Note: the PDK is modified. The flow below ran on ASAP7 with modified .lib files, in which the cells' delays, pin capacitances and power were randomly rescaled. The results are therefore not those of the original ASAP7. The other PDK files (.lef, .gds, wire RC) are unchanged.

[src/rtl/hazard_ctrl_pkg.sv]
// Shared constants and types for the ID-stage hazard/stall controller.
package hazard_ctrl_pkg;

  localparam int unsigned OP_W  = 6;
  localparam int unsigned REG_W = 5;
  localparam int unsigned WB_W  = 2;

  localparam logic [OP_W-1:0] OP_RTYPE = 6'b000000;
  localparam logic [OP_W-1:0] OP_J     = 6'b000010;
  localparam logic [OP_W-1:0] OP_JAL   = 6'b000011;
  localparam logic [OP_W-1:0] OP_BEQ   = 6'b000100;
  localparam logic [OP_W-1:0] OP_SW    = 6'b101011;

  localparam logic [WB_W-1:0] WB_SRC_MEM = 2'b01;

  typedef enum logic {
    RUN  = 1'b0,
    HOLD = 1'b1
  } state_e;

  // A source register depends on a stage only if that stage really writes it; $0 never does.
  function automatic logic reg_match(input logic             used,
                                     input logic [REG_W-1:0] src,
                                     input logic [REG_W-1:0] dst,
                                     input logic             we);
    return used && we && (dst != '0) && (src == dst);
  endfunction

endpackage

[src/rtl/hazard_ctrl_if.sv]
// Pipeline-side signals seen and driven by the hazard controller.
interface hazard_ctrl_if;
  import hazard_ctrl_pkg::*;

  logic [OP_W-1:0]  op;
  logic [REG_W-1:0] rs;
  logic [REG_W-1:0] rt;
  logic [REG_W-1:0] EXE_num_write;
  logic             EXE_reg_write;
  logic [WB_W-1:0]  EXE_s_data_write;
  logic [REG_W-1:0] MEM_num_write;
  logic             MEM_reg_write;
  logic [WB_W-1:0]  MEM_s_data_write;
  logic             branch_taken;
  logic             pc_write;
  logic             IF_ID_write;
  logic             IF_ID_flush;
  logic             ID_EXE_flush;

  modport master (
    output op, rs, rt,
    output EXE_num_write, EXE_reg_write, EXE_s_data_write,
    output MEM_num_write, MEM_reg_write, MEM_s_data_write,
    output branch_taken,
    input  pc_write, IF_ID_write, IF_ID_flush, ID_EXE_flush
  );

  modport slave (
    input  op, rs, rt,
    input  EXE_num_write, EXE_reg_write, EXE_s_data_write,
    input  MEM_num_write, MEM_reg_write, MEM_s_data_write,
    input  branch_taken,
    output pc_write, IF_ID_write, IF_ID_flush, ID_EXE_flush
  );
endinterface

[src/rtl/hazard_ctrl_sat_counter.sv]
// Event counter that sticks at all-ones instead of wrapping.
module hazard_ctrl_sat_counter #(
  parameter int unsigned CNT_W = 32
) (
  input  logic             clk,
  input  logic             rst_n,
  input  logic             i_en,
  output logic [CNT_W-1:0] o_count
);

  logic [CNT_W-1:0] r_count;

  always_ff @(posedge clk or negedge rst_n) begin
    if (!rst_n) begin
      r_count <= '0;
    end else if (i_en && (r_count != {CNT_W{1'b1}})) begin
      r_count <= r_count + CNT_W'(1);
    end
  end

  assign o_count = r_count;

endmodule

[src/rtl/hazard_ctrl.sv]
// Freezes PC/IF-ID and bubbles ID/EXE until every ID dependency is forwardable;
// squashes the fetched instruction behind a taken branch or jump.
module hazard_ctrl
  import hazard_ctrl_pkg::*;
#(
  parameter int unsigned CNT_W = 32
) (
  input  logic             clock,
  input  logic             rst_n,
  hazard_ctrl_if.slave     bus,
  output logic [CNT_W-1:0] stall_cycles,
  output logic [CNT_W-1:0] flush_count
);

  state_e r_state;
  state_e w_state_nxt;
  logic   w_stall;
  logic   w_if_id_flush;

  logic   w_uses_rs;
  logic   w_uses_rt;
  logic   w_is_beq;
  logic   w_exe_match;
  logic   w_mem_match;
  logic   w_exe_load;
  logic   w_mem_load;
  logic   w_need2;
  logic   w_need1;

  assign w_uses_rs = (bus.op != OP_J) && (bus.op != OP_JAL);
  assign w_uses_rt = (bus.op == OP_RTYPE) || (bus.op == OP_BEQ) || (bus.op == OP_SW);
  assign w_is_beq  = (bus.op == OP_BEQ);

  assign w_exe_match = reg_match(w_uses_rs, bus.rs, bus.EXE_num_write, bus.EXE_reg_write) ||
                       reg_match(w_uses_rt, bus.rt, bus.EXE_num_write, bus.EXE_reg_write);
  assign w_mem_match = reg_match(w_uses_rs, bus.rs, bus.MEM_num_write, bus.MEM_reg_write) ||
                       reg_match(w_uses_rt, bus.rt, bus.MEM_num_write, bus.MEM_reg_write);
  assign w_exe_load  = (bus.EXE_s_data_write == WB_SRC_MEM);
  assign w_mem_load  = (bus.MEM_s_data_write == WB_SRC_MEM);

  // beq compares in ID, so it waits for ALU results and loads one stage longer than other users.
  assign w_need2 = w_is_beq && w_exe_match && w_exe_load;
  assign w_need1 = (w_exe_match && w_exe_load) ||
                   (w_is_beq && w_exe_match) ||
                   (w_is_beq && w_mem_match && w_mem_load);

  always_ff @(posedge clock or negedge rst_n) begin
    if (!rst_n) begin
      r_state <= RUN;
    end else begin
      r_state <= w_state_nxt;
    end
  end

  // Single-cycle hazards re-evaluate each cycle in RUN; only the two-cycle case needs HOLD.
  always_comb begin
    w_state_nxt = r_state;
    w_stall     = 1'b0;
    case (r_state)
      RUN: begin
        if (w_need2) begin
          w_stall     = 1'b1;
          w_state_nxt = HOLD;
        end else if (w_need1) begin
          w_stall     = 1'b1;
        end
      end
      HOLD: begin
        w_stall     = 1'b1;
        w_state_nxt = RUN;
      end
      default: begin
        w_state_nxt = RUN;
      end
    endcase
  end

  // Branch outcome depends on operands that are not ready while stalling.
  assign w_if_id_flush = bus.branch_taken && !w_stall;

  assign bus.pc_write     = !w_stall;
  assign bus.IF_ID_write  = !w_stall;
  assign bus.ID_EXE_flush = w_stall;
  assign bus.IF_ID_flush  = w_if_id_flush;

  hazard_ctrl_sat_counter #(.CNT_W(CNT_W)) u_stall_cnt (
    .clk     (clock),
    .rst_n   (rst_n),
    .i_en    (w_stall),
    .o_count (stall_cycles)
  );

  hazard_ctrl_sat_counter #(.CNT_W(CNT_W)) u_flush_cnt (
    .clk     (clock),
    .rst_n   (rst_n),
    .i_en    (w_if_id_flush),
    .o_count (flush_count)
  );

endmodule

[src/flat_wrapper.sv]
// flat-port wrapper written by rule: the top's interface ports become plain ports
module hazard_ctrl_flat import hazard_ctrl_pkg::*;
#(
  parameter int unsigned CNT_W = 32
)
  (clock, rst_n, stall_cycles, flush_count, bus_op, bus_rs, bus_rt, bus_EXE_num_write, bus_EXE_reg_write, bus_EXE_s_data_write, bus_MEM_num_write, bus_MEM_reg_write, bus_MEM_s_data_write, bus_branch_taken, bus_pc_write, bus_IF_ID_write, bus_IF_ID_flush, bus_ID_EXE_flush);
  hazard_ctrl_if bus_i ();
  input  logic clock;
  input  logic rst_n;
  output logic [CNT_W-1:0] stall_cycles;
  output logic [CNT_W-1:0] flush_count;
  input wire logic [$bits(bus_i.op)-1:0] bus_op;
  input wire logic [$bits(bus_i.rs)-1:0] bus_rs;
  input wire logic [$bits(bus_i.rt)-1:0] bus_rt;
  input wire logic [$bits(bus_i.EXE_num_write)-1:0] bus_EXE_num_write;
  input wire logic [$bits(bus_i.EXE_reg_write)-1:0] bus_EXE_reg_write;
  input wire logic [$bits(bus_i.EXE_s_data_write)-1:0] bus_EXE_s_data_write;
  input wire logic [$bits(bus_i.MEM_num_write)-1:0] bus_MEM_num_write;
  input wire logic [$bits(bus_i.MEM_reg_write)-1:0] bus_MEM_reg_write;
  input wire logic [$bits(bus_i.MEM_s_data_write)-1:0] bus_MEM_s_data_write;
  input wire logic [$bits(bus_i.branch_taken)-1:0] bus_branch_taken;
  output wire logic [$bits(bus_i.pc_write)-1:0] bus_pc_write;
  output wire logic [$bits(bus_i.IF_ID_write)-1:0] bus_IF_ID_write;
  output wire logic [$bits(bus_i.IF_ID_flush)-1:0] bus_IF_ID_flush;
  output wire logic [$bits(bus_i.ID_EXE_flush)-1:0] bus_ID_EXE_flush;
  assign bus_i.op = bus_op;
  assign bus_i.rs = bus_rs;
  assign bus_i.rt = bus_rt;
  assign bus_i.EXE_num_write = bus_EXE_num_write;
  assign bus_i.EXE_reg_write = bus_EXE_reg_write;
  assign bus_i.EXE_s_data_write = bus_EXE_s_data_write;
  assign bus_i.MEM_num_write = bus_MEM_num_write;
  assign bus_i.MEM_reg_write = bus_MEM_reg_write;
  assign bus_i.MEM_s_data_write = bus_MEM_s_data_write;
  assign bus_i.branch_taken = bus_branch_taken;
  assign bus_pc_write = bus_i.pc_write;
  assign bus_IF_ID_write = bus_i.IF_ID_write;
  assign bus_IF_ID_flush = bus_i.IF_ID_flush;
  assign bus_ID_EXE_flush = bus_i.ID_EXE_flush;
  hazard_ctrl #(.CNT_W(CNT_W)) u_core (.clock(clock), .rst_n(rst_n), .bus(bus_i), .stall_cycles(stall_cycles), .flush_count(flush_count));
endmodule
[config.mk]
export PLATFORM = asap7
export DESIGN_NAME = hazard_ctrl_flat
export DESIGN_NICKNAME = d
export VERILOG_FILES = /design/src/rtl/hazard_ctrl_pkg.sv /design/src/rtl/hazard_ctrl_if.sv /design/src/rtl/hazard_ctrl_sat_counter.sv /design/src/rtl/hazard_ctrl.sv /design/src/flat_wrapper.sv
export SDC_FILE = /design/constraint.sdc
export NUM_CORES = 1
export LEC_CHECK = 0
export BC_NLDM_LIB_FILES = /design/modified/asap7sc7p5t_AO_RVT_FF_nldm_211120.lib /design/modified/asap7sc7p5t_INVBUF_RVT_FF_nldm_220122.lib /design/modified/asap7sc7p5t_OA_RVT_FF_nldm_211120.lib /design/modified/asap7sc7p5t_SIMPLE_RVT_FF_nldm_211120.lib /design/modified/asap7sc7p5t_SEQ_RVT_FF_nldm_220123.lib
export BUFFER_PORTS_ARGS = -buffer_cell BUFx2_ASAP7_75t_R
export CAP_MARGIN = 0
export CELL_PAD_IN_SITES_DETAIL_PLACEMENT = 1
export CELL_PAD_IN_SITES_GLOBAL_PLACEMENT = 2
export CORE_MARGIN = 3
export CORE_UTILIZATION = 39
export CORNER = BC
export DETAILED_ROUTE_END_ITERATION = 10
export GPL_ROUTABILITY_DRIVEN = 0
export GPL_TIMING_DRIVEN = 1
export HOLD_SLACK_MARGIN = 2.0
export PLACE_DENSITY = 0.89
export SETUP_SLACK_MARGIN = 20.0
export SLEW_MARGIN = 20
export SYNTH_ARGS = -nofsm -noshare
export SYNTH_HDL_FRONTEND = slang
export SYNTH_SLANG_ARGS = --single-unit
[constraint.sdc]
# times in ps, capacitances in fF
create_clock -name clock -period 260 [get_ports clock]
set_input_delay 52 -clock clock [delete_from_list [all_inputs] [get_ports clock]]
set_output_delay 52 -clock clock [all_outputs]
set_load 1 [all_outputs]
[asap7_excerpts/config.mk]
# Some lines of asap7/config.mk
# The design's config.mk overrides what is set with ?=.
export DONT_USE_CELLS          = *x1p*_ASAP7* *xp*_ASAP7*
export DONT_USE_CELLS          += SDF* ICG*
export MIN_ROUTING_LAYER       ?= M2
export MIN_CLK_ROUTING_LAYER   ?= M4
export MAX_ROUTING_LAYER       ?= M7
[asap7_excerpts/tech.lef]
# Some lines of asap7/lef/asap7_tech_1x_201209.lef
LAYER M1
  TYPE ROUTING ;
  DIRECTION VERTICAL ;
  PITCH 0.036 ;
  WIDTH 0.018 ;
END M1
LAYER M2
  TYPE ROUTING ;
  DIRECTION HORIZONTAL ;
  WIDTH 0.018 ;
  PITCH 0.045 0.036 ;
END M2
LAYER M3
  TYPE ROUTING ;
  DIRECTION VERTICAL ;
  PITCH 0.036 ;
  WIDTH 0.018 ;
END M3
LAYER M4
  TYPE ROUTING ;
  DIRECTION HORIZONTAL ;
  PITCH 0.048 ;
  WIDTH 0.024 ;
END M4
LAYER M5
  TYPE ROUTING ;
  DIRECTION VERTICAL ;
  PITCH 0.048 ;
  WIDTH 0.024 ;
END M5
LAYER M6
  TYPE ROUTING ;
  DIRECTION HORIZONTAL ;
  PITCH 0.064 ;
  WIDTH 0.032 ;
END M6
LAYER M7
  TYPE ROUTING ;
  DIRECTION VERTICAL ;
  PITCH 0.064 ;
  WIDTH 0.032 ;
  TYPE ROUTING ;
  DIRECTION VERTICAL ;
END M7
# Some lines of asap7/lef/asap7sc7p5t_28_R_1x_220121a.lef
SITE asap7sc7p5t
  CLASS CORE ;
  SIZE 0.054 BY 0.270 ;
END asap7sc7p5t
[asap7_excerpts/setRC.tcl]
# Some lines of asap7/setRC.tcl
# Resistance in kohm and capacitance in fF, per um of wire. Final timing uses extracted values instead.
set_layer_rc -layer M2 -resistance 4.62311E-02 -capacitance 1.84542E-01
set_layer_rc -layer M3 -resistance 3.63251E-02 -capacitance 1.53955E-01
set_layer_rc -layer M4 -resistance 2.03083E-02 -capacitance 1.89434E-01
set_layer_rc -layer M5 -resistance 1.93005E-02 -capacitance 1.71593E-01
set_layer_rc -layer M6 -resistance 1.18619E-02 -capacitance 1.76146E-01
set_layer_rc -layer M7 -resistance 1.25311E-02 -capacitance 1.47030E-01
set_wire_rc -signal -resistance 3.23151E-02 -capacitance 1.73323E-01
set_wire_rc -clock -resistance 5.13971E-02 -capacitance 1.44549E-01
[asap7_excerpts/modified/cells.lib]
/* modified .lib: these are not the original PDK's values */
/* Excerpt of the modified library that the flow read. Cells: for some kinds of gate, the type with
   the most instances after synthesis of the first run. It also covers part of the worst setup path
   after synthesis of the first run. Delay tables are given for some arcs of that path, cut to the
   rows and columns near its slews and loads. Of an arc's conditions, only those that set its delay
   on the path are kept. The other tables are samples, cut to their first index points. Units and
   nominal conditions, the same in each file, are given once. Other cells, attributes and tables are
   omitted. */
/* /design/modified/asap7sc7p5t_AO_RVT_FF_nldm_211120.lib (modified) */
library (asap7sc7p5t_AO_RVT_FF_nldm_211120) {
  delay_model : table_lookup;
  capacitive_load_unit (1,ff);
  leakage_power_unit : "1pW";
  time_unit : "1ps";
  voltage_unit : "1V";
  nom_voltage : 0.77;
  lu_table_template (delay_template_7x7_x1) {
    variable_1 : input_net_transition;
    variable_2 : total_output_net_capacitance;
  }
  cell (AO21x1_ASAP7_75t_R) {
    area : 0.08748;
    leakage_power () {
      value : 46.7486;
    }
    pin (Y) {
      direction : output;
      function : "(A1 * A2) + (B)";
    }
    pin (A1) {
      direction : input;
      capacitance : 0.607608;
    }
    pin (A2) {
      direction : input;
      capacitance : 0.62149;
    }
    pin (B) {
      direction : input;
      capacitance : 0.621774;
    }
  }
  cell (AO22x2_ASAP7_75t_R) {
    area : 0.1458;
    pin (Y) {
      direction : output;
      function : "(A1 * A2) + (B1 * B2)";
      timing () {
        related_pin : "A2";
        timing_sense : positive_unate;
        timing_type : combinational;
        when : "(A1 * !B1 * B2)";
        cell_fall (delay_template_7x7_x1) {
          index_1 ("5, 10, 20");
          index_2 ("1.44, 2.88, 5.76");
          values ( \
            "12.6749, 14.3852, 17.2059", \
            "13.4495, 15.1543, 17.9809", \
            "14.9874, 16.6861, 19.5011" \
          );
        }
      }
    }
    pin (A1) {
      direction : input;
      capacitance : 0.56125;
    }
    pin (A2) {
      direction : input;
      capacitance : 0.609994;
    }
    pin (B1) {
      direction : input;
      capacitance : 0.597193;
    }
    pin (B2) {
      direction : input;
      capacitance : 0.635791;
    }
  }
}
/* /design/modified/asap7sc7p5t_INVBUF_RVT_FF_nldm_220122.lib (modified) */
library (asap7sc7p5t_INVBUF_RVT_FF_nldm_211120) {
  lu_table_template (delay_template_7x7_x1) {
    variable_1 : input_net_transition;
    variable_2 : total_output_net_capacitance;
  }
  cell (BUFx2_ASAP7_75t_R) {
    area : 0.0729;
    pin (Y) {
      direction : output;
      function : "A";
      timing () {
        related_pin : "A";
        timing_sense : positive_unate;
        timing_type : combinational;
        cell_fall (delay_template_7x7_x1) {
          index_1 ("5, 10");
          index_2 ("1.44, 2.88, 5.76");
          values ( \
            "10.1803, 11.8602, 14.76", \
            "11.4251, 13.1063, 15.9838" \
          );
        }
      }
    }
    pin (A) {
      direction : input;
      capacitance : 0.513567;
    }
  }
  cell (BUFx6f_ASAP7_75t_R) {
    area : 0.1458;
    leakage_power () {
      value : 161.777;
    }
    pin (Y) {
      direction : output;
      function : "A";
    }
    pin (A) {
      direction : input;
      capacitance : 1.18651;
    }
  }
  cell (INVx1_ASAP7_75t_R) {
    area : 0.04374;
    leakage_power () {
      value : 19.5697;
    }
    pin (Y) {
      direction : output;
      function : "!A";
      timing () {
        related_pin : "A";
        timing_sense : negative_unate;
        timing_type : combinational;
        cell_rise (delay_template_7x7_x1) {
          index_1 ("5, 10, 20");
          index_2 ("0.72, 1.44, 2.88");
          values ( \
            "2.83143, 3.90805, 6.01623", \
            "3.63719, 4.82483, 6.92351", \
            "4.77749, 6.35503, 8.84087" \
          );
        }
      }
    }
    pin (A) {
      direction : input;
      capacitance : 0.752088;
    }
  }
}
/* /design/modified/asap7sc7p5t_OA_RVT_FF_nldm_211120.lib (modified) */
library (asap7sc7p5t_OA_RVT_FF_nldm_211120) {
  lu_table_template (delay_template_7x7_x1) {
    variable_1 : input_net_transition;
    variable_2 : total_output_net_capacitance;
  }
  cell (OAI21x1_ASAP7_75t_R) {
    area : 0.11664;
    leakage_power () {
      value : 74.1754;
    }
    pin (Y) {
      direction : output;
      function : "(!A1 * !A2) + (!B)";
      timing () {
        related_pin : "A1";
        timing_sense : negative_unate;
        timing_type : combinational;
        cell_rise (delay_template_7x7_x1) {
          index_1 ("5, 10");
          index_2 ("0.72, 1.44, 2.88");
          values ( \
            "4.42198, 5.53322, 7.68326", \
            "5.29512, 6.38893, 8.54555" \
          );
        }
      }
    }
    pin (A1) {
      direction : input;
      capacitance : 1.1029;
    }
    pin (A2) {
      direction : input;
      capacitance : 0.960239;
    }
    pin (B) {
      direction : input;
      capacitance : 1.22721;
    }
  }
}
/* /design/modified/asap7sc7p5t_SIMPLE_RVT_FF_nldm_211120.lib (modified) */
library (asap7sc7p5t_SIMPLE_RVT_FF_nldm_250407) {
  lu_table_template (delay_template_7x7) {
    variable_1 : input_net_transition;
    variable_2 : total_output_net_capacitance;
  }
  power_lut_template (power_template_7x7) {
    variable_1 : input_transition_time;
    variable_2 : total_output_net_capacitance;
  }
  cell (AND2x2_ASAP7_75t_R) {
    area : 0.08748;
    cell_leakage_power : 113.323;
    leakage_power () {
      value : 113.323;
    }
    pin (Y) {
      direction : output;
      function : "(A * B)";
      timing () {
        related_pin : "A";
        timing_sense : positive_unate;
        timing_type : combinational;
        cell_fall (delay_template_7x7) {
          index_1 ("5, 10");
          index_2 ("2.88, 5.76");
          values ( \
            "11.5907, 14.1986", \
            "12.7473, 15.3584" \
          );
        }
      }
    }
    pin (A) {
      direction : input;
      capacitance : 0.486353;
    }
    pin (B) {
      direction : input;
      capacitance : 0.496229;
    }
  }
  cell (NAND2x1_ASAP7_75t_R) {
    area : 0.08748;
    cell_leakage_power : 46.0044;
    leakage_power () {
      value : 46.0044;
    }
    pin (Y) {
      direction : output;
      function : "(!A) + (!B)";
      timing () {
        related_pin : "A";
        timing_sense : negative_unate;
        timing_type : combinational;
        cell_rise (delay_template_7x7) {
          index_1 ("5, 10");
          index_2 ("0.72, 1.44");
          values ( \
            "6.20395, 7.80576", \
            "7.51518, 9.12656" \
          );
        }
      }
    }
    pin (A) {
      direction : input;
      capacitance : 1.08977;
    }
    pin (B) {
      direction : input;
      capacitance : 1.09136;
    }
  }
  cell (NOR2x1_ASAP7_75t_R) {
    area : 0.08748;
    cell_leakage_power : 57.3411;
    leakage_power () {
      value : 57.3411;
    }
    pin (Y) {
      direction : output;
      function : "(!A * !B)";
      timing () {
        related_pin : "A";
        timing_sense : negative_unate;
        timing_type : combinational;
        cell_rise (delay_template_7x7) {
          index_1 ("5, 10");
          index_2 ("0.72, 1.44");
          values ( \
            "3.5695, 4.56331", \
            "4.21066, 5.23619" \
          );
        }
      }
    }
    pin (A) {
      direction : input;
      capacitance : 0.91513;
    }
    pin (B) {
      direction : input;
      capacitance : 0.92752;
    }
  }
  cell (OR3x1_ASAP7_75t_R) {
    area : 0.08748;
    cell_leakage_power : 45.8682;
    leakage_power () {
      value : 45.8682;
    }
    pin (Y) {
      direction : output;
      function : "(A) + (B) + (C)";
      internal_power () {
        related_pin : "C";
        rise_power (power_template_7x7) {
          index_1 ("5, 10");
          index_2 ("0.72, 1.44, 2.88");
          values ( \
            "0.265143, 0.27382, 0.280941", \
            "0.258542, 0.265442, 0.273614" \
          );
        }
      }
    }
    pin (A) {
      direction : input;
      capacitance : 0.640621;
    }
    pin (B) {
      direction : input;
      capacitance : 0.600923;
    }
    pin (C) {
      direction : input;
      capacitance : 0.633343;
    }
  }
  cell (OR4x1_ASAP7_75t_R) {
    area : 0.10206;
    pin (Y) {
      direction : output;
      function : "(A) + (B) + (C) + (D)";
      timing () {
        related_pin : "D";
        timing_sense : positive_unate;
        timing_type : combinational;
        cell_fall (delay_template_7x7) {
          index_1 ("5, 10, 20");
          index_2 ("0.72, 1.44");
          values ( \
            "19.6176, 21.8334", \
            "20.2297, 22.444", \
            "21.3895, 23.6098" \
          );
        }
      }
    }
    pin (A) {
      direction : input;
      capacitance : 0.643791;
    }
    pin (B) {
      direction : input;
      capacitance : 0.601372;
    }
    pin (C) {
      direction : input;
      capacitance : 0.600087;
    }
    pin (D) {
      direction : input;
      capacitance : 0.617834;
    }
  }
  cell (TIEHIx1_ASAP7_75t_R) {
    area : 0.04374;
    cell_leakage_power : 0.735119;
    leakage_power () {
      value : 0.735119;
    }
    pin (H) {
      direction : output;
      function : "1";
    }
  }
  cell (XNOR2x2_ASAP7_75t_R) {
    area : 0.16038;
    cell_leakage_power : 194.5;
    leakage_power () {
      value : 194.5;
    }
    pin (Y) {
      direction : output;
      function : "(A * B) + (!A * !B)";
      internal_power () {
        related_pin : "B";
        rise_power (power_template_7x7) {
          index_1 ("5, 10, 20");
          index_2 ("1.44, 2.88, 5.76");
          values ( \
            "0.781569, 0.793903, 0.80437", \
            "0.774102, 0.785698, 0.796806", \
            "0.769576, 0.781404, 0.792616" \
          );
        }
      }
    }
    pin (A) {
      direction : input;
      capacitance : 0.76839;
    }
    pin (B) {
      direction : input;
      capacitance : 0.720181;
    }
  }
  cell (XOR2x2_ASAP7_75t_R) {
    area : 0.16038;
    pin (Y) {
      direction : output;
      function : "(A * !B) + (!A * B)";
      timing () {
        related_pin : "B";
        timing_sense : negative_unate;
        timing_type : combinational;
        when : "A";
        cell_fall (delay_template_7x7) {
          index_1 ("5, 10");
          index_2 ("1.44, 2.88");
          values ( \
            "14.4833, 16.0991", \
            "15.1768, 16.7936" \
          );
        }
      }
    }
    pin (A) {
      direction : input;
      capacitance : 0.707036;
    }
    pin (B) {
      direction : input;
      capacitance : 0.768035;
    }
  }
}
/* /design/modified/asap7sc7p5t_SEQ_RVT_FF_nldm_220123.lib (modified) */
library (asap7sc7p5t_SEQ_RVT_FF_nldm_220123) {
  lu_table_template (delay_template_7x7) {
    variable_1 : input_net_transition;
    variable_2 : total_output_net_capacitance;
  }
  power_lut_template (passive_power_template_7x1) {
    variable_1 : input_transition_time;
  }
  cell (DFFASRHQNx1_ASAP7_75t_R) {
    area : 0.37908;
    leakage_power () {
      value : 202.111;
    }
    pin (QN) {
      direction : output;
      function : "IQN";
      timing () {
        related_pin : "CLK";
        timing_sense : non_unate;
        timing_type : rising_edge;
        cell_rise (delay_template_7x7) {
          index_1 ("5, 10");
          index_2 ("0.72, 1.44, 2.88");
          values ( \
            "22.9052, 25.095, 28.7093", \
            "23.8446, 26.0406, 29.6567" \
          );
        }
      }
    }
    pin (CLK) {
      direction : input;
      capacitance : 0.39749;
      internal_power () {
        when : "(!D * !RESETN * !SETN * !QN)";
        rise_power (passive_power_template_7x1) {
          index_1 ("5, 10");
          values ( \
            "0.26091, 0.257135" \
          );
        }
      }
    }
    pin (D) {
      direction : input;
      capacitance : 0.492509;
    }
    pin (RESETN) {
      direction : input;
      capacitance : 0.634298;
    }
    pin (SETN) {
      direction : input;
      capacitance : 0.919923;
    }
    ff (IQN,IQNN) {
      clear : "!SETN";
      clocked_on : "CLK";
      next_state : "!D";
      preset : "!RESETN";
    }
  }
}
Results with the modified .lib:
# Word level (Yosys, flattened, before mapping)
# Cells that the tools add are included.
[classes]
n_addsub = 2
eq_ne = 12
reduce_logical = 31
bitwise = 1
mux = 5
[ops]
columns = ["operator", "count"]
rows = [
  ["32-bit by 1-bit adder with 32-bit output (second input constant)", 2],
  ["32-bit inequality test (second input constant)", 2],
  ["1-bit logical AND", 21],
  ["5-bit equality test", 4],
  ["6-bit by 2-bit inequality test with 1-bit output (second input constant)", 2],
  ["5-bit nonzero test", 2],
  ["6-bit by 3-bit equality test with 1-bit output (second input constant)", 1],
  ["6-bit equality test (second input constant)", 1],
  ["6-bit logical NOT", 1],
  ["1-bit logical OR", 6],
  ["2-bit by 1-bit equality test with 1-bit output (second input constant)", 2],
  ["1-bit case mux with 2 select lines", 2],
  ["1-bit two-way mux", 3],
  ["1-bit logical NOT", 1],
  ["1-bit NOT", 1],
]
[word_totals]
inputBits = 35
register_bits = 65

# Longest topological paths before layout
# Gate-level depths: netlist of the first run.
[logic_depth]
ltp_word = 16
mapped_depth = 9
depth_no_buf = 8

# By module
# From an unflattened synthesis of the first run, not the netlist that was laid out.
[unflattened]
cells_unflattened = 410
area_unflattened_um2 = 58.801
[by_module_without_submodules]
columns = ["mod", "instances", "area_per_inst_um2", "seq_area_each_um2", "cells_each"]
rows = [
  ["hazard_ctrl_sat_counter", 2, 25.777, 12.131, 178],
  ["hazard_ctrl", 1, 7.246, 0.379, 54],
]

# Least setup slack after synthesis of the first run
# Ideal clock, no wire load.
[synth_timing]
path_type = "input port to output port"
start = "input bus_rt[1]"
end = "output bus_pc_write"
arrival_ps = 150.1
t_required_ps = 208.0
path_stages = 6
setup_slack_ps = 57.9
path_cell_list = "XOR2x2 OR4x1 OR5x1 AO22x2 AND2x2 BUFx2"
[synth_between]
elab_chain_cells = 10
elab_cells_between_ends = 17
classes_between = "eq/ne (2); mux (3); reduce/logical (12)"
[synth_lines]
columns = ["element", "line", "text"]
rows = [
  ["from (decl)", "flat_wrapper.sv:14", "input wire logic [$bits(bus_i.rt)-1:0] bus_rt;"],
  ["5-bit equality test", "hazard_ctrl_pkg.sv:26", "return used && we && (dst != '0) && (src == dst);"],
  ["1-bit logical AND", "hazard_ctrl_pkg.sv:26", ""],
  ["1-bit logical OR (on tied branches)", "hazard_ctrl.sv:34, hazard_ctrl.sv:36", ""],
  ["1-bit logical AND (on tied branches)", "n/a", ""],
  ["1-bit logical OR / 1-bit logical AND (equally long branches)", "hazard_ctrl.sv:43, hazard_ctrl.sv:45", ""],
  ["1-bit logical OR", "hazard_ctrl.sv:44", "(w_is_beq && w_exe_match) ||"],
  ["1-bit two-way mux", "hazard_ctrl.sv:64", "end else if (w_need1) begin"],
  ["1-bit two-way mux *", "hazard_ctrl.sv:61", "if (w_need2) begin"],
  ["1-bit case mux with 2 select lines *", "hazard_ctrl.sv:59", "case (r_state)"],
  ["1-bit logical NOT *", "n/a", ""],
  ["to (decl)", "flat_wrapper.sv:22", "output wire logic [$bits(bus_i.pc_write)-1:0] bus_pc_write;"],
]
# Mark *: on every way between the ends. The rest lies on a longest branch, timed or not.

# Worst setup path after layout of the first run
[layout_timing]
start = "input bus_op[3]"
end = "output bus_ID_EXE_flush"
[layout_between]
elab_chain_cells = 13
elab_cells_between_ends = 32
classes_between = "eq/ne (4); mux (3); reduce/logical (25)"
[layout_lines]
columns = ["element", "line", "text"]
rows = [
  ["from (decl)", "flat_wrapper.sv:12", "input wire logic [$bits(bus_i.op)-1:0] bus_op;"],
  ["6-bit by 3-bit equality test with 1-bit output / 6-bit logical NOT (equally long branches)", "hazard_ctrl.sv:31, hazard_ctrl.sv:32", ""],
  ["1-bit logical OR (2 in series)", "hazard_ctrl.sv:31", "assign w_uses_rt = (bus.op == OP_RTYPE) || (bus.op == OP_BEQ) || (bus.op == OP_SW);"],
  ["1-bit logical AND (3 in series)", "hazard_ctrl_pkg.sv:26", ""],
  ["1-bit logical OR (on tied branches)", "hazard_ctrl.sv:34, hazard_ctrl.sv:36", ""],
  ["1-bit logical AND (on tied branches)", "n/a", ""],
  ["1-bit logical OR / 1-bit logical AND (equally long branches)", "hazard_ctrl.sv:43, hazard_ctrl.sv:45", ""],
  ["1-bit logical OR", "hazard_ctrl.sv:44", ""],
  ["1-bit two-way mux", "hazard_ctrl.sv:64", ""],
  ["1-bit two-way mux *", "hazard_ctrl.sv:61", ""],
  ["1-bit case mux with 2 select lines *", "hazard_ctrl.sv:59", ""],
  ["to (decl)", "flat_wrapper.sv:25", "output wire logic [$bits(bus_i.ID_EXE_flush)-1:0] bus_ID_EXE_flush;"],
]
# Marked as above.

# Use of the excerpt's cells after synthesis of the first run
[synth_cell_usage]
columns = ["lib_cell", "count", "area_um2"]
rows = [
  ["INVx1", 71, 3.106],
  ["DFFASRHQNx1", 65, 24.640],
  ["OR3x1", 42, 3.674],
  ["XNOR2x2", 28, 4.491],
  ["OR4x1", 28, 2.858],
  ["XOR2x2", 18, 2.887],
  ["AND2x2", 12, 1.050],
  ["OAI21x1", 10, 1.166],
  ["NOR2x1", 10, 0.875],
  ["NAND2x1", 6, 0.525],
  ["AO21x1", 5, 0.437],
  ["BUFx6f", 3, 0.437],
  ["AO22x2", 2, 0.292],
  ["BUFx2", 2, 0.146],
  ["TIEHIx1", 1, 0.044],
  ["types not in the excerpt (16)", 61, 8.442],
  ["all cells", 364, 55.069],
]

# Slew, load and delay along the worst setup path after synthesis of the first run
# Ideal clock, no wire load.
[synth_launch]
path_type = "input port to output port"
input_arrival_ps = 52.0
[synth_arcs]
columns = ["lib_cell", "arc", "edge_in_out", "in_slew_ps", "fanout", "load_fF", "arc_delay_ps", "t_out_ps"]
rows = [
  ["XOR2x2", "B to Y", "rise to fall", 0.0, 1, 0.62, 12.9, 64.9],
  ["OR4x1", "D to Y", "fall to fall", 4.9, 1, 0.51, 19.0, 83.8],
  ["OR5x1", "C to Y", "fall to fall", 6.8, 2, 1.70, 26.3, 110.2],
  ["AO22x2", "A2 to Y", "fall to fall", 12.8, 4, 2.65, 15.3, 125.5],
  ["AND2x2", "A to Y", "fall to fall", 7.7, 5, 4.56, 13.7, 139.2],
  ["BUFx2", "A to Y", "fall to fall", 10.0, 1, 1.00, 10.9, 150.1],
]
[synth_path_end]
arrival_ps = 150.1
t_required_ps = 208.0
setup_slack_ps = 57.9

Results with the modified .lib:
==> summary.md, run 1 <==
| Metric | Value |
|---|---|
| Setup_tns | `0 ps` |
| Max_slew headroom | `about half` |
| Largest net degree at the start of global routing | `66` |
| Pins Over Slew Limit | `0` |
| Crit-path cells | `BUFx2 -> OR3x1 -> OR4x1 -> OR4x1 -> OA21x2 -> AND2x2 -> INVx1 -> BUFx2` |
| Internal power | `444.3 uW` |
| Cts hold-fix bufs | `0` |
| Clock Latency Late Sink | `34 ps` |
| Worst Tran Pin Value | `158.9 ps` |
| DRT iter0 DRCs | `between 100 and 150` |
| Die area | `319.8 um^2` |
| RSZ-0062 raised after global routing | `no` |
| Setup Viol. Count Final | `0` |
| Setup Fix Bufs, Post-CTS | `0` |
| M2 wire length | `444 um` |
| Post-DP HPWL | `1.108 mm` |
| Cells after Synth | `364` |
| Hold Path Class | `reg2reg` |
| Sw Share | `34.86%` |
| GR Overflow Total | `0` |
| YS warnings | `1` |
| Most frequent cells in the layout | `BUFx2 (102), INVx1 (71), DFFASRHQNx1 (65), TIEHIx1 (65), OR3x1 (42)` |
| Pwr dens | `9852 nW/um^2` |
| Area Growth Syn to Fin | `25.71%` |
| Psw | `237.7 uW` |
| Clk sinks | `65` |
| Die width | `17.88 um` |
| Lkg Pwr | `34.95 nW` |
| Wirelength per Cell | `between 2 and 2.5 um` |
| DP Cell Count | `611` |
| Final min period | `227.3 ps` |
| F_max | `4399 MHz` |
| Worst Path Max Fanout | `5` |
| Wire length on M4 | `approximately 240 um` |
| # port buffers | `102` |
| Critical path startpoint category | `primary input` |
| Design Power | `682.0 uW` |
| Share of cells above drive strength 1 | `between 30% and 40%` |
| N_diodes | `0` |
| Status | `complete, no violations` |
| Clock slew at reported path FFs | `11 ps` |
| # nets final | `571` |
| DR pass1 iterations | `4` |
| Initial core utilization | `about two fifths` |
| Maximum vdd ir drop | `4.653 mV` |
| CP top delay family | `simple AND/OR/NAND/NOR gates` |
| Fin. Hold Viols | `0` |
| Critical path required time | `208 ps` |
| CP arrival | `175 ps` |
| First-pass GRT wire length | `2.037 mm` |
| Rows | `43` |
| Vias in the first global route | `3756` |
| H-tree Lvls | `3` |
| Filler cells | `969` |
| Post-route DRC violation count | `0` |
| Post-layout instance area | `69.23 um^2` |
| Critical path buffers and inverters | `3` |
| Slowest stage cell, crit path | `OR4x1` |
| Max clock buf depth | `2` |
| Final Skew | `2.135 ps` |
| # IOs | `roughly 100` |
| DRT Wirelength | `approximately 1.3 mm` |
| Post-synthesis sequential area ratio | `44.74%` |
| Yosys reg bits | `65` |
| TritonCTS clock tree | `built` |
| Avg Cell Area, Syn | `0.1513 um^2` |
| CTS Buf Count | `9` |
| Total number of vias | `3821` |
| Placed cell area | `67.11 um^2` |
| Clock power frac | `36.6%` |
| Non-filler cells, final | `627` |
| CTS resizes | `0` |
| M3 wire length | `598 um` |
| Combinational Power Share | `21.4%` |
| Reg power frac | `42.0%` |
| Routed vias/inst | `6.094` |
| Most common cell after layout, fill and taps aside | `BUFx2` |
| Die height | `17.88 um` |
| Post-Syn Area | `around 55 um^2` |
| Worst Path Class, Setup | `in2out` |
| Root Driver | `BUFx4` |
| Core ar. | `137.3 um^2` |
| Worst setup EP type | `primary output` |
| GR Util All Layers | `under 10%` |
| MaxCap Viol Count | `0` |
| ANT nets after route | `0` |
| Max incr delay on CP | `25 ps` |
| Period utilization | `87.43%` |
| Synth unique cells | `31` |
metrics by stage:
stage | utilization [%] | hold slack [ps] | setup WS, ps
global placement | 48.88 | 23.35 | 34.66
finish | 50.42 | 23.85 | 32.69
floorplan | - | 22.04 | 57.89
global route | 50.42 | 24.57 | 30.32
CTS | 50.42 | 23.81 | 32.91
detailed placement | 48.88 | 23.56 | 33.28
per-layer routing:
metal,part of all wire (%),GRT usage (%)
M2,33,9.215
M3,44,9.072
M4,18,4.642
M5,5.0,2.144
M6,0,0
M7,0,0
worst paths after layout:
| check | start | cells after the start | to | slack (ps) |
|---|---|---|---|---|
| worst max register to register | u_core.u_flush_cnt.o_count[5] | 8 | u_core.u_flush_cnt.o_count[9] | 49 |
| worst min-delay path | u_core.u_stall_cnt.o_count[31] | 1 | u_core.u_stall_cnt.o_count[31] | 24 |
| max in group asynchronous | rst_n | 1 | u_core.u_stall_cnt.o_count[22] | 178 |
| min in group asynchronous | rst_n | 1 | u_core.u_flush_cnt.o_count[10] | 46 |
| worst max-delay path | bus_op[3] | 8 | bus_ID_EXE_flush | 33 |
| worst min register to register | u_core.u_stall_cnt.o_count[31] | 1 | u_core.u_stall_cnt.o_count[31] | 24 |
power groups by stage:
stage,logic [mW],registers (mW),clock network [mW]
3_3_place_gp,0.147,0.291,0
5_1_grt,0.157,0.289,0.267
4_1_cts,0.150,0.286,0.254
3_5_place_dp,0.149,0.291,0
2_1_floorplan,0.0978,0.285,0
6_report,0.146,0.286,0.250
cell type report:
class                      count  area (um^2)  area share (%)
timing repair buffer         105        7.757           11.20
multi-input combinational    219        26.26           37.93
clock inverter                 2       0.1458          0.2106
sequential                    65        24.64           35.59
inverter                      71        3.106           4.486
tap                           86        2.508           3.623
clock buffer                  14        1.968           2.843
tie                           65        2.843           4.107
registers in the layout (all words and copies together), names as in the netlist:
| register | flops |
|---|---|
| u_core.r_state | 1 |
| u_core.u_stall_cnt.o_count | 32 |
| u_core.u_flush_cnt.o_count | 32 |
worst reg2reg max path, stage by stage, from the launching register on:
cell and delay [ps]:
DFFASRHQNx1 35, OR5x1 29, OR4x2 31, OR3x2 28, OA221x2 15, NAND2x1 5
BUFx3 24, OR3x1 21, XNOR2x2 15
logic make-up (layout without fill, tap and decap cells):
kind of cell              count (synthesis)  in the layout  share of synthesized area [%]
and+or+nand+nor                         127            127                          22.45
buffers and inverters                    79            192                          7.493
DFF                                      65             65                          44.74
xor gates and xnor gates                 63             63                          18.80
AOI/OAI and AO/OA                        29             29                          6.434
other                                     1             65                        0.07943
synth_stat cells:
library cell	n	area share (%)
AND2x2	12	1.9
AND3x1	2	0.32
AND5x1	1	0.21
AO21x1	5	0.79
AO22x2	2	0.53
AOI21x1	2	0.42
BUFx12f	1	0.48
BUFx2	2	0.26
BUFx3	2	0.32
BUFx6f	3	0.79
DFFASRHQNx1	65	45
INVx1	71	5.6
NAND2x1	6	0.95
NAND3x1	1	0.29
NOR2x1	10	1.6
NOR3x1	4	1.2
OA211x2	2	0.42
OA21x2	5	0.93
OA221x2	1	0.42
OA31x2	2	0.79
OAI21x1	10	2.1
OR2x2	5	0.79
OR3x1	42	6.7
OR3x2	1	0.19
OR4x1	28	5.2
OR4x2	1	0.21
OR5x1	14	3.0
TIEHIx1	1	0.079
XNOR2x1	17	5.4
XNOR2x2	28	8.2
XOR2x2	18	5.2
(Power assumes the default switching activity.)
==> run 2, diff against run 1 <==
Settings changed: BUFFER_PORTS_ARGS -buffer_cell BUFx2_ASAP7_75t_R to -buffer_cell BUFx3_ASAP7_75t_R, SYNTH_HIERARCHICAL set to 1, SYNTH_MINIMUM_KEEP_SIZE set to 0.
Results with the modified .lib:
==> summary.md, run 2 <==
| Metric | Value |
|---|---|
| Top post-synthesis cells by area | `DFFASRHQNx1 (42%), OR4x1 (9.4%), XNOR2x2 (7.6%), XOR2x2 (5.5%), INVx1 (5.2%)` |
| R2R Setup Slk | `84 ps (+35 ps)` |
| GR Overflow Total | `0 (unchanged)` |
| ANT nets after route | `0 (unchanged)` |
| Clock Latency Late Sink | `34 ps (about the same)` |
| YS warnings | `35 (+34)` |
| Wire length on M4 | `268 um (+14%)` |
| Clock slew at reported path FFs | `12 ps (about the same)` |
| Slowest stage cell, crit path | `OR4x1` |
| CTS resizes | `0 (unchanged)` |
| Max clock buf depth | `2 (unchanged)` |
| First-pass GRT wire length | `2.454 mm (+20%)` |
| Worst Tran Pin Value | `133.8 ps (-25.07 ps)` |
| Top cell type's share of synthesized area | `41.90% (-2.8 points)` |
| Setup Viol. Count Final | `0 (unchanged)` |
| Hold Path Class | `reg2reg` |
| Maximum vdd ir drop | `2.313 mV (-50%)` |
| RSZ-0062 raised after global routing | `no` |
| Most frequent cell after synthesis | `INVx1` |
| Hold_sp | `u_core/u_stall_cnt/o_count[4]` |
| Multi-input gate area | `29.73 um^2 (+13%)` |
| Vias in the first global route | `4357 (+16%)` |
| Placed cell area | `72.03 um^2 (+7.3%)` |
| Crit-path cells | `BUFx3 -> OR3x1 -> OR4x1 -> OR4x1 -> AO21x2 -> NAND3x2 -> BUFx3` |
| Die area | `334.1 um^2 (+4.5%)` |
| Routed vias/inst | `6.754 (+11%)` |
| Most common cell after layout, fill and taps aside | `BUFx3` |
| Cell accounting for the most synthesized area | `DFFASRHQNx1` |
| Post-synthesis sequential area ratio | `41.90% (-2.8 points)` |
| Setup_tns | `0 ps (unchanged)` |
| Critical path required time | `208 ps (about the same)` |
| FF-to-FF path depth | `5 (-3)` |
| Most frequent cells in the layout | `BUFx3 (105), INVx1 (70), DFFASRHQNx1 (65), TIEHIx1 (65), OR4x1 (54)` |
| Reg area | `24.64 um^2 (unchanged)` |
| Pins Over Slew Limit | `0 (unchanged)` |
| Clk sinks | `65 (unchanged)` |
| Fin. Hold Viols | `0 (unchanged)` |
| M2 wire length | `578 um (+30%)` |
| Total number of vias | `4498 (+18%)` |
| Cts hold-fix bufs | `0 (unchanged)` |
| Rows | `44 (+2.3%)` |
| Final min period | `215.5 ps (-11.83 ps)` |
| Initial core utilization | `40.56% (+0.45 points)` |
| DRT iter0 DRCs | `118 (+1.7%)` |
| # IOs | `103 (unchanged)` |
| DRT Wirelength | `1.595 mm (+18%)` |
| # port buffers | `102 (unchanged)` |
| M3 wire length | `681 um (+14%)` |
| Worst Path Max Fanout | `3 (-2)` |
| F_max | `4641 MHz (+5.5%)` |
| # nets final | `608 (+6.5%)` |
| H-tree Lvls | `3 (unchanged)` |
| Cells after Synth | `410 (+13%)` |
| Root Driver | `BUFx4` |
| Post-DP HPWL | `1.317 mm (+19%)` |
| Largest net degree at the start of global routing | `66 (unchanged)` |
| Adder-Cell Fraction of Synth Area | `0% (unchanged)` |
| Worst setup EP type | `primary output` |
| Post-Syn Area | `58.80 um^2 (+6.8%)` |
| GR Util All Layers | `5.681% (+0.63 points)` |
| Wirelength per Cell | `2.395 um (+11%)` |
| Most common library cells after synthesis | `INVx1 (70), DFFASRHQNx1 (65), OR4x1 (54), OR3x1 (31), XNOR2x2 (28)` |
| N_diodes | `0 (unchanged)` |
| Share of cells above drive strength 1 | `35.29% (-1.3 points)` |
| Period utilization | `82.88% (-4.6 points)` |
| Critical path startpoint category | `primary input` |
| CP arrival | `163 ps (-12 ps)` |
| Max_slew headroom | `58.18% (+7.8 points)` |
| Crit path launch | `bus_op[3]` |
| Post-layout instance area | `73.86 um^2 (+6.7%)` |
| Compound-Gate Fraction of Synth Area | `7.687% (+1.3 points)` |
| Sink of the worst hold path | `u_core/u_stall_cnt/o_count[4]` |
| Pwr dens | `8979 nW/um^2 (-8.9%)` |
| MaxCap Viol Count | `0 (unchanged)` |
| Yosys reg bits | `65 (unchanged)` |
| Post-route DRC violation count | `0 (unchanged)` |
| Core ar. | `145.0 um^2 (+5.6%)` |
| Worst Path Class, Setup | `in2out` |
| Synth unique cells | `32 (+3.2%)` |
| CTS Buf Count | `9 (unchanged)` |
| Hold depth | `1 (unchanged)` |
| Max incr delay on CP | `25 ps (about the same)` |
| Setup Fix Bufs, Post-CTS | `0 (unchanged)` |
| Lkg Pwr | `37.23 nW (+6.5%)` |
| Avg Cell Area, Syn | `0.1434 um^2 (-5.2%)` |
| Filler cells | `1004 (+3.6%)` |
| Status | `complete, no violations` |
| DR pass1 iterations | `4 (unchanged)` |
| Area Growth Syn to Fin | `25.61% (about the same)` |
| Synth async-reset ratio | `100.0% (unchanged)` |
| Simple-gate share of the synthesized area | `29.18% (+6.7 points)` |
| Die width | `18.28 um (+2.2%)` |
| Main synth FF type | `DFFASRHQNx1` |
| TritonCTS clock tree | `built` |
| DR top layer | `M5` |
| RR Endpoint | `u_core/u_flush_cnt/o_count[3]` |
| Xor/xnor cell area share of the yosys netlist | `13.69% (-5.1 points)` |
| Hold Slack | `25.69 ps (+1.842 ps)` |
| Final Skew | `2.363 ps (+0.2279 ps)` |
| Die height | `18.28 um (+2.2%)` |
| Main combinational cell family by area after synthesis | `simple AND/OR/NAND/NOR gates` |
| Reg2reg start | `u_core/u_flush_cnt/o_count[9]` |
## run 2: cell types whose count changed in the layout (fill, tap and decap cells not counted), moves of 4 or more
cell / before / now
BUFx3: 2 / 105
BUFx2: 102 / 3
OR4x1: 28 / 54
XNOR2x1: 17 / 2
NOR2x1: 10 / 23
AOI21x1: 2 / 14
OR3x1: 42 / 31
OAI21x1: 10 / 0
OR5x1: 14 / 24
AND2x2: 12 / 6
OA21x2: 5 / 10
OR2x2: 5 / 10
AOI22x1: 0 / 4
## run 2: final cells by class
| cell class | count | area share [%] |
|---|---|---|
| clock buffer | 15 | 2.408 |
| tie | 65 | 3.849 |
| multi-input combinational | 257 | 40.25 |
| tap | 88 | 3.474 |
| clock inverter | 1 | 0.07896 |
| sequential | 65 | 33.36 |
| timing repair buffer | 105 | 12.44 |
| inverter | 70 | 4.145 |
## run 2: worst max-delay path, delay by kind of cell
family	cells	cell delay [ps]
AND/OR/NAND/NOR	4	75
buffers and inverters	2	20
AO/OA/AOI/OAI	1	15
## run 2: through the flow
step                      cells  power, mW  setup slack [ps]  util, %
final                       666     0.6632             44.52    50.95
after global routing        666     0.6938             42.33    50.95
after CTS                   666     0.6684             44.66    50.95
after detailed placement    650     0.4480             16.87    49.68
after global placement      650     0.4460             19.64    49.68
after floorplan             472     0.3792             21.30        -
## run 2: logic make-up (layout without fill, tap and decap cells)
group           after synthesis  in the layout
simple gates                168            168
buf+inv                      85            191
flops                        65             65
xor+xnor                     50             50
compound gates               39             39
other cells                   3             65
## run 2: how the worst max path moves through the flow
| stage | cells past startpoint | end | slack, ps |
|---|---|---|---|
| finish | 7 | bus_ID_EXE_flush | 45 |
| global route | 7 | bus_ID_EXE_flush | 42 |
| CTS | 7 | bus_ID_EXE_flush | 45 |
| detailed placement | 11 | u_core/u_stall_cnt/o_count[26] | 17 |
| global placement | 11 | u_core/u_stall_cnt/o_count[26] | 20 |
| floorplan | 11 | u_core/u_stall_cnt/o_count[26] | 21 |
## run 2: report_power, final
group	internal, mW	switching, mW
combinational	0.0755	0.0766
sequential	0.250	0.0392
clock	0.107	0.115
total	0.433	0.230
## run 2: layer usage
metal	track usage [%]	vias to the layer above
M1	-	1685
M7	0	-
M4	4.556	52
M5	1.792	0
M3	10.11	264
M2	11.57	2497
M6	0	0
==> run 3, diff against run 2 <==
Settings changed: ABC_AREA set to 1, CORE_UTILIZATION 39 to 34, PLACE_DENSITY 0.89 to 0.82.
Clock period 260 ps to 190 ps, I/O delays scaled along.
Results with the modified .lib:
==> summary.md, run 3 <==
| Metric | Value |
|---|---|
| Most frequent cell after synthesis | `NOR2x1` |
| Critical path startpoint category | `primary input` |
| Worst Tran Pin Value | `101.4 ps (-32.42 ps)` |
| Worst Path Class, Setup | `in2out` |
| TritonCTS clock tree | `built` |
| First-pass GRT wire length | `3.738 mm (+52%)` |
| GR Overflow Total | `0 (unchanged)` |
| Setup Viol. Count Final | `0 (unchanged)` |
| # port buffers | `102 (unchanged)` |
| Total number of vias | `6668 (+48%)` |
| ANT nets after route | `0 (unchanged)` |
| RSZ-0062 raised after global routing | `no` |
| Post-synthesis sequential area ratio | `25.29% (-17 points)` |
| # IOs | `103 (unchanged)` |
| Die height | `22.93 um (+25%)` |
| Cell accounting for the most synthesized area | `DFFASRHQNx1` |
| Final Skew | `2.874 ps (+0.5105 ps)` |
| Clock Latency Late Sink | `35 ps (about the same)` |
| Avg Cell Area, Syn | `0.1160 um^2 (-19%)` |
| Final worst slack | `34.39 ps (-10.13 ps)` |
| Post-layout instance area | `112.8 um^2 (+53%)` |
| Adder-Cell Fraction of Synth Area | `0% (unchanged)` |
| Clock slew at reported path FFs | `12 ps (about the same)` |
| Final min period | `155.6 ps` |
| Placed cell area | `111.2 um^2 (+54%)` |
| F_max | `6426 MHz` |
| Maximum vdd ir drop | `4.584 mV (+98%)` |
| Main combinational cell family by area after synthesis | `simple AND/OR/NAND/NOR gates` |
| Max clock buf depth | `2 (unchanged)` |
| Critical path required time | `152 ps (-56 ps)` |
| Yosys reg bits | `65 (unchanged)` |
| Die width | `22.93 um (+25%)` |
| Filler cells | `1872 (+86%)` |
| Fin. Hold Viols | `0 (unchanged)` |
| Most frequent cells in the layout | `NOR2x1 (256), INVx1 (174), BUFx3 (112)` |
| CTS resizes | `0 (unchanged)` |
| CP arrival | `118 ps (-46 ps)` |
| Most common library cells after synthesis | `NOR2x1 (256), INVx1 (174), NAND2x1 (83), OAI21x1 (75), DFFASRHQNx1 (65)` |
| Worst Path Max Fanout | `5 (+2)` |
| Xor/xnor cell area share of the yosys netlist | `6.645% (-7.0 points)` |
| Design Power | `1.074 mW (+62%)` |
| Post-Syn Area | `97.42 um^2 (+66%)` |
| Rows | `61 (+39%)` |
| Post-route DRC violation count | `0 (unchanged)` |
| Top cell type's share of synthesized area | `25.29% (-17 points)` |
| Setup Fix Bufs, Post-CTS | `0 (unchanged)` |
| YS warnings | `35 (unchanged)` |
| Wirelength per Cell | `2.142 um (-11%)` |
| Util after Layout | `40.53% (-10 points)` |
| Pins Over Slew Limit | `0 (unchanged)` |
| Synth async-reset ratio | `100.0% (unchanged)` |
| Cells after Synth | `840 (+100%)` |
| Share of cells above drive strength 1 | `19.80% (-15 points)` |
| Cts hold-fix bufs | `0 (unchanged)` |
| CTS Buf Count | `9 (unchanged)` |
| Pwr dens | `9520 nW/um^2 (+6.0%)` |
| Post-Place Worst Slack | `21.96 ps (+5.092 ps)` |
| H-tree Lvls | `3 (unchanged)` |
| Compound-Gate Fraction of Synth Area | `11.40% (+3.7 points)` |
| Main synth FF type | `DFFASRHQNx1` |
| Die area | `525.6 um^2 (+57%)` |
| Area Growth Syn to Fin | `15.80%` |
| DR pass1 iterations | `4 (unchanged)` |
| MaxCap Viol Count | `0 (unchanged)` |
| Root Driver | `BUFx4` |
| Post-DP HPWL | `2.094 mm (+59%)` |
| DRT Wirelength | `2.425 mm (+52%)` |
| Hold Path Class | `in2async` |
| Status | `complete, no violations` |
| Initial core utilization | `35.00% (-5.6 points)` |
| Synth unique cells | `25 (-22%)` |
| Period utilization | `between 80% and 90%` |
| N_diodes | `0 (unchanged)` |
| Most common cell after layout, fill and taps aside | `NOR2x1` |
| # nets final | `1041 (+71%)` |
| Vias in the first global route | `6518 (+50%)` |
| Max_slew headroom | `68.31% (+10 points)` |
| Worst setup EP type | `primary output` |
| Simple-gate share of the synthesized area | `45.96% (+17 points)` |
| Largest net degree at the start of global routing | `50 (-24%)` |
| Routed vias/inst | `5.890 (-13%)` |
| DRT iter0 DRCs | `86 (-27%)` |
| Setup_tns | `0 ps (unchanged)` |
| Top post-synthesis cells by area | `DFFASRHQNx1 (25%), NOR2x1 (23%), NOR3x1 (9.7%), OAI21x1 (9.0%), INVx1 (7.8%)` |
| GR Util All Layers | `5.619% (-0.062 points)` |
| Clk sinks | `65 (unchanged)` |
| Core ar. | `278.4 um^2 (+92%)` |
| Lkg Pwr | `52.91 nW (+42%)` |
## run 3: changes by cell type after synthesis, moves of 24 or more
| cell | before | now |
|---|---|---|
| OR4x1 | 54 | 0 |
| OR3x1 | 31 | 0 |
| NOR2x1 | 23 | 256 |
| XNOR2x2 | 28 | 1 |
| NOR3x1 | 5 | 59 |
| OR5x1 | 24 | 0 |
| NAND2x1 | 4 | 83 |
| INVx1 | 70 | 174 |
| OAI21x1 | 0 | 75 |
## run 3: report_power, final
group / switching (mW) / internal [mW] / leakage, nW
logic: 0.243 / 0.165 / 44.8
clock network: 0.168 / 0.122 / 0.754
registers: 0.0633 / 0.313 / 7.38
total: 0.474 / 0.600 / 52.9
## run 3: critical path: stages
cell	delay, ps
BUFx3	8
INVx1	3
NOR2x1	3
INVx1	7
NOR3x1	5
NOR2x1	4
NOR3x1	5
OAI21x1	8
NOR2x2	5
NOR3x1	5
BUFx3	13
BUFx3	11
## run 3: path summary, 6_finish.rpt
check,start,end,slack [ps],depth (start not counted)
max,bus_op[1],bus_IF_ID_flush,34,12
max in group asynchronous,rst_n,u_core/u_stall_cnt/o_count[14],135,2
min,rst_n,u_core/u_stall_cnt/o_count[3],17,1
max reg2reg,u_core/u_stall_cnt/o_count[0],u_core/u_stall_cnt/o_count[16],46,7
min in group clock,bus_EXE_reg_write,u_core/r_state,18,5
min reg2reg,u_core/u_stall_cnt/o_count[31],u_core/u_stall_cnt/o_count[31],25,1
## run 3: area by class of cell
cell class                      count  area, um^2  area share (%)
Tap cell                          122       3.558           3.153
Clock inverter                      2      0.1166          0.1034
Multi-Input combinational cell    575       62.36           55.27
Sequential cell                    65       24.64           21.84
Tie cell                           65       2.843           2.520
Timing Repair Buffer              114       10.09           8.943
Inverter                          176       7.742           6.862
Clock buffer                       13       1.473           1.305
## run 3: metrics by stage
stage               hold slack, ps  cells
finish                       17.31   1132
global route                 15.79   1132
CTS                          15.89   1132
detailed placement           24.84   1117
global placement             24.48   1117
floorplan                    22.84    902
## run 3: kinds of logic after synthesis
family,after synthesis
and+or+nand+nor,440
buffers and inverters,197
AOI/OAI and AO/OA,96
DFF,65
xor gates and xnor gates,39
other,3
## run 3: per-layer routing
metal	GRT usage (%)	up-vias	routed length [um]
M1	-	2734	-
M2	12.72	3644	1035
M3	10.25	239	1054
M4	3.364	51	283
M5	1.190	0	52
M6	0	0	0
M7	0	-	0
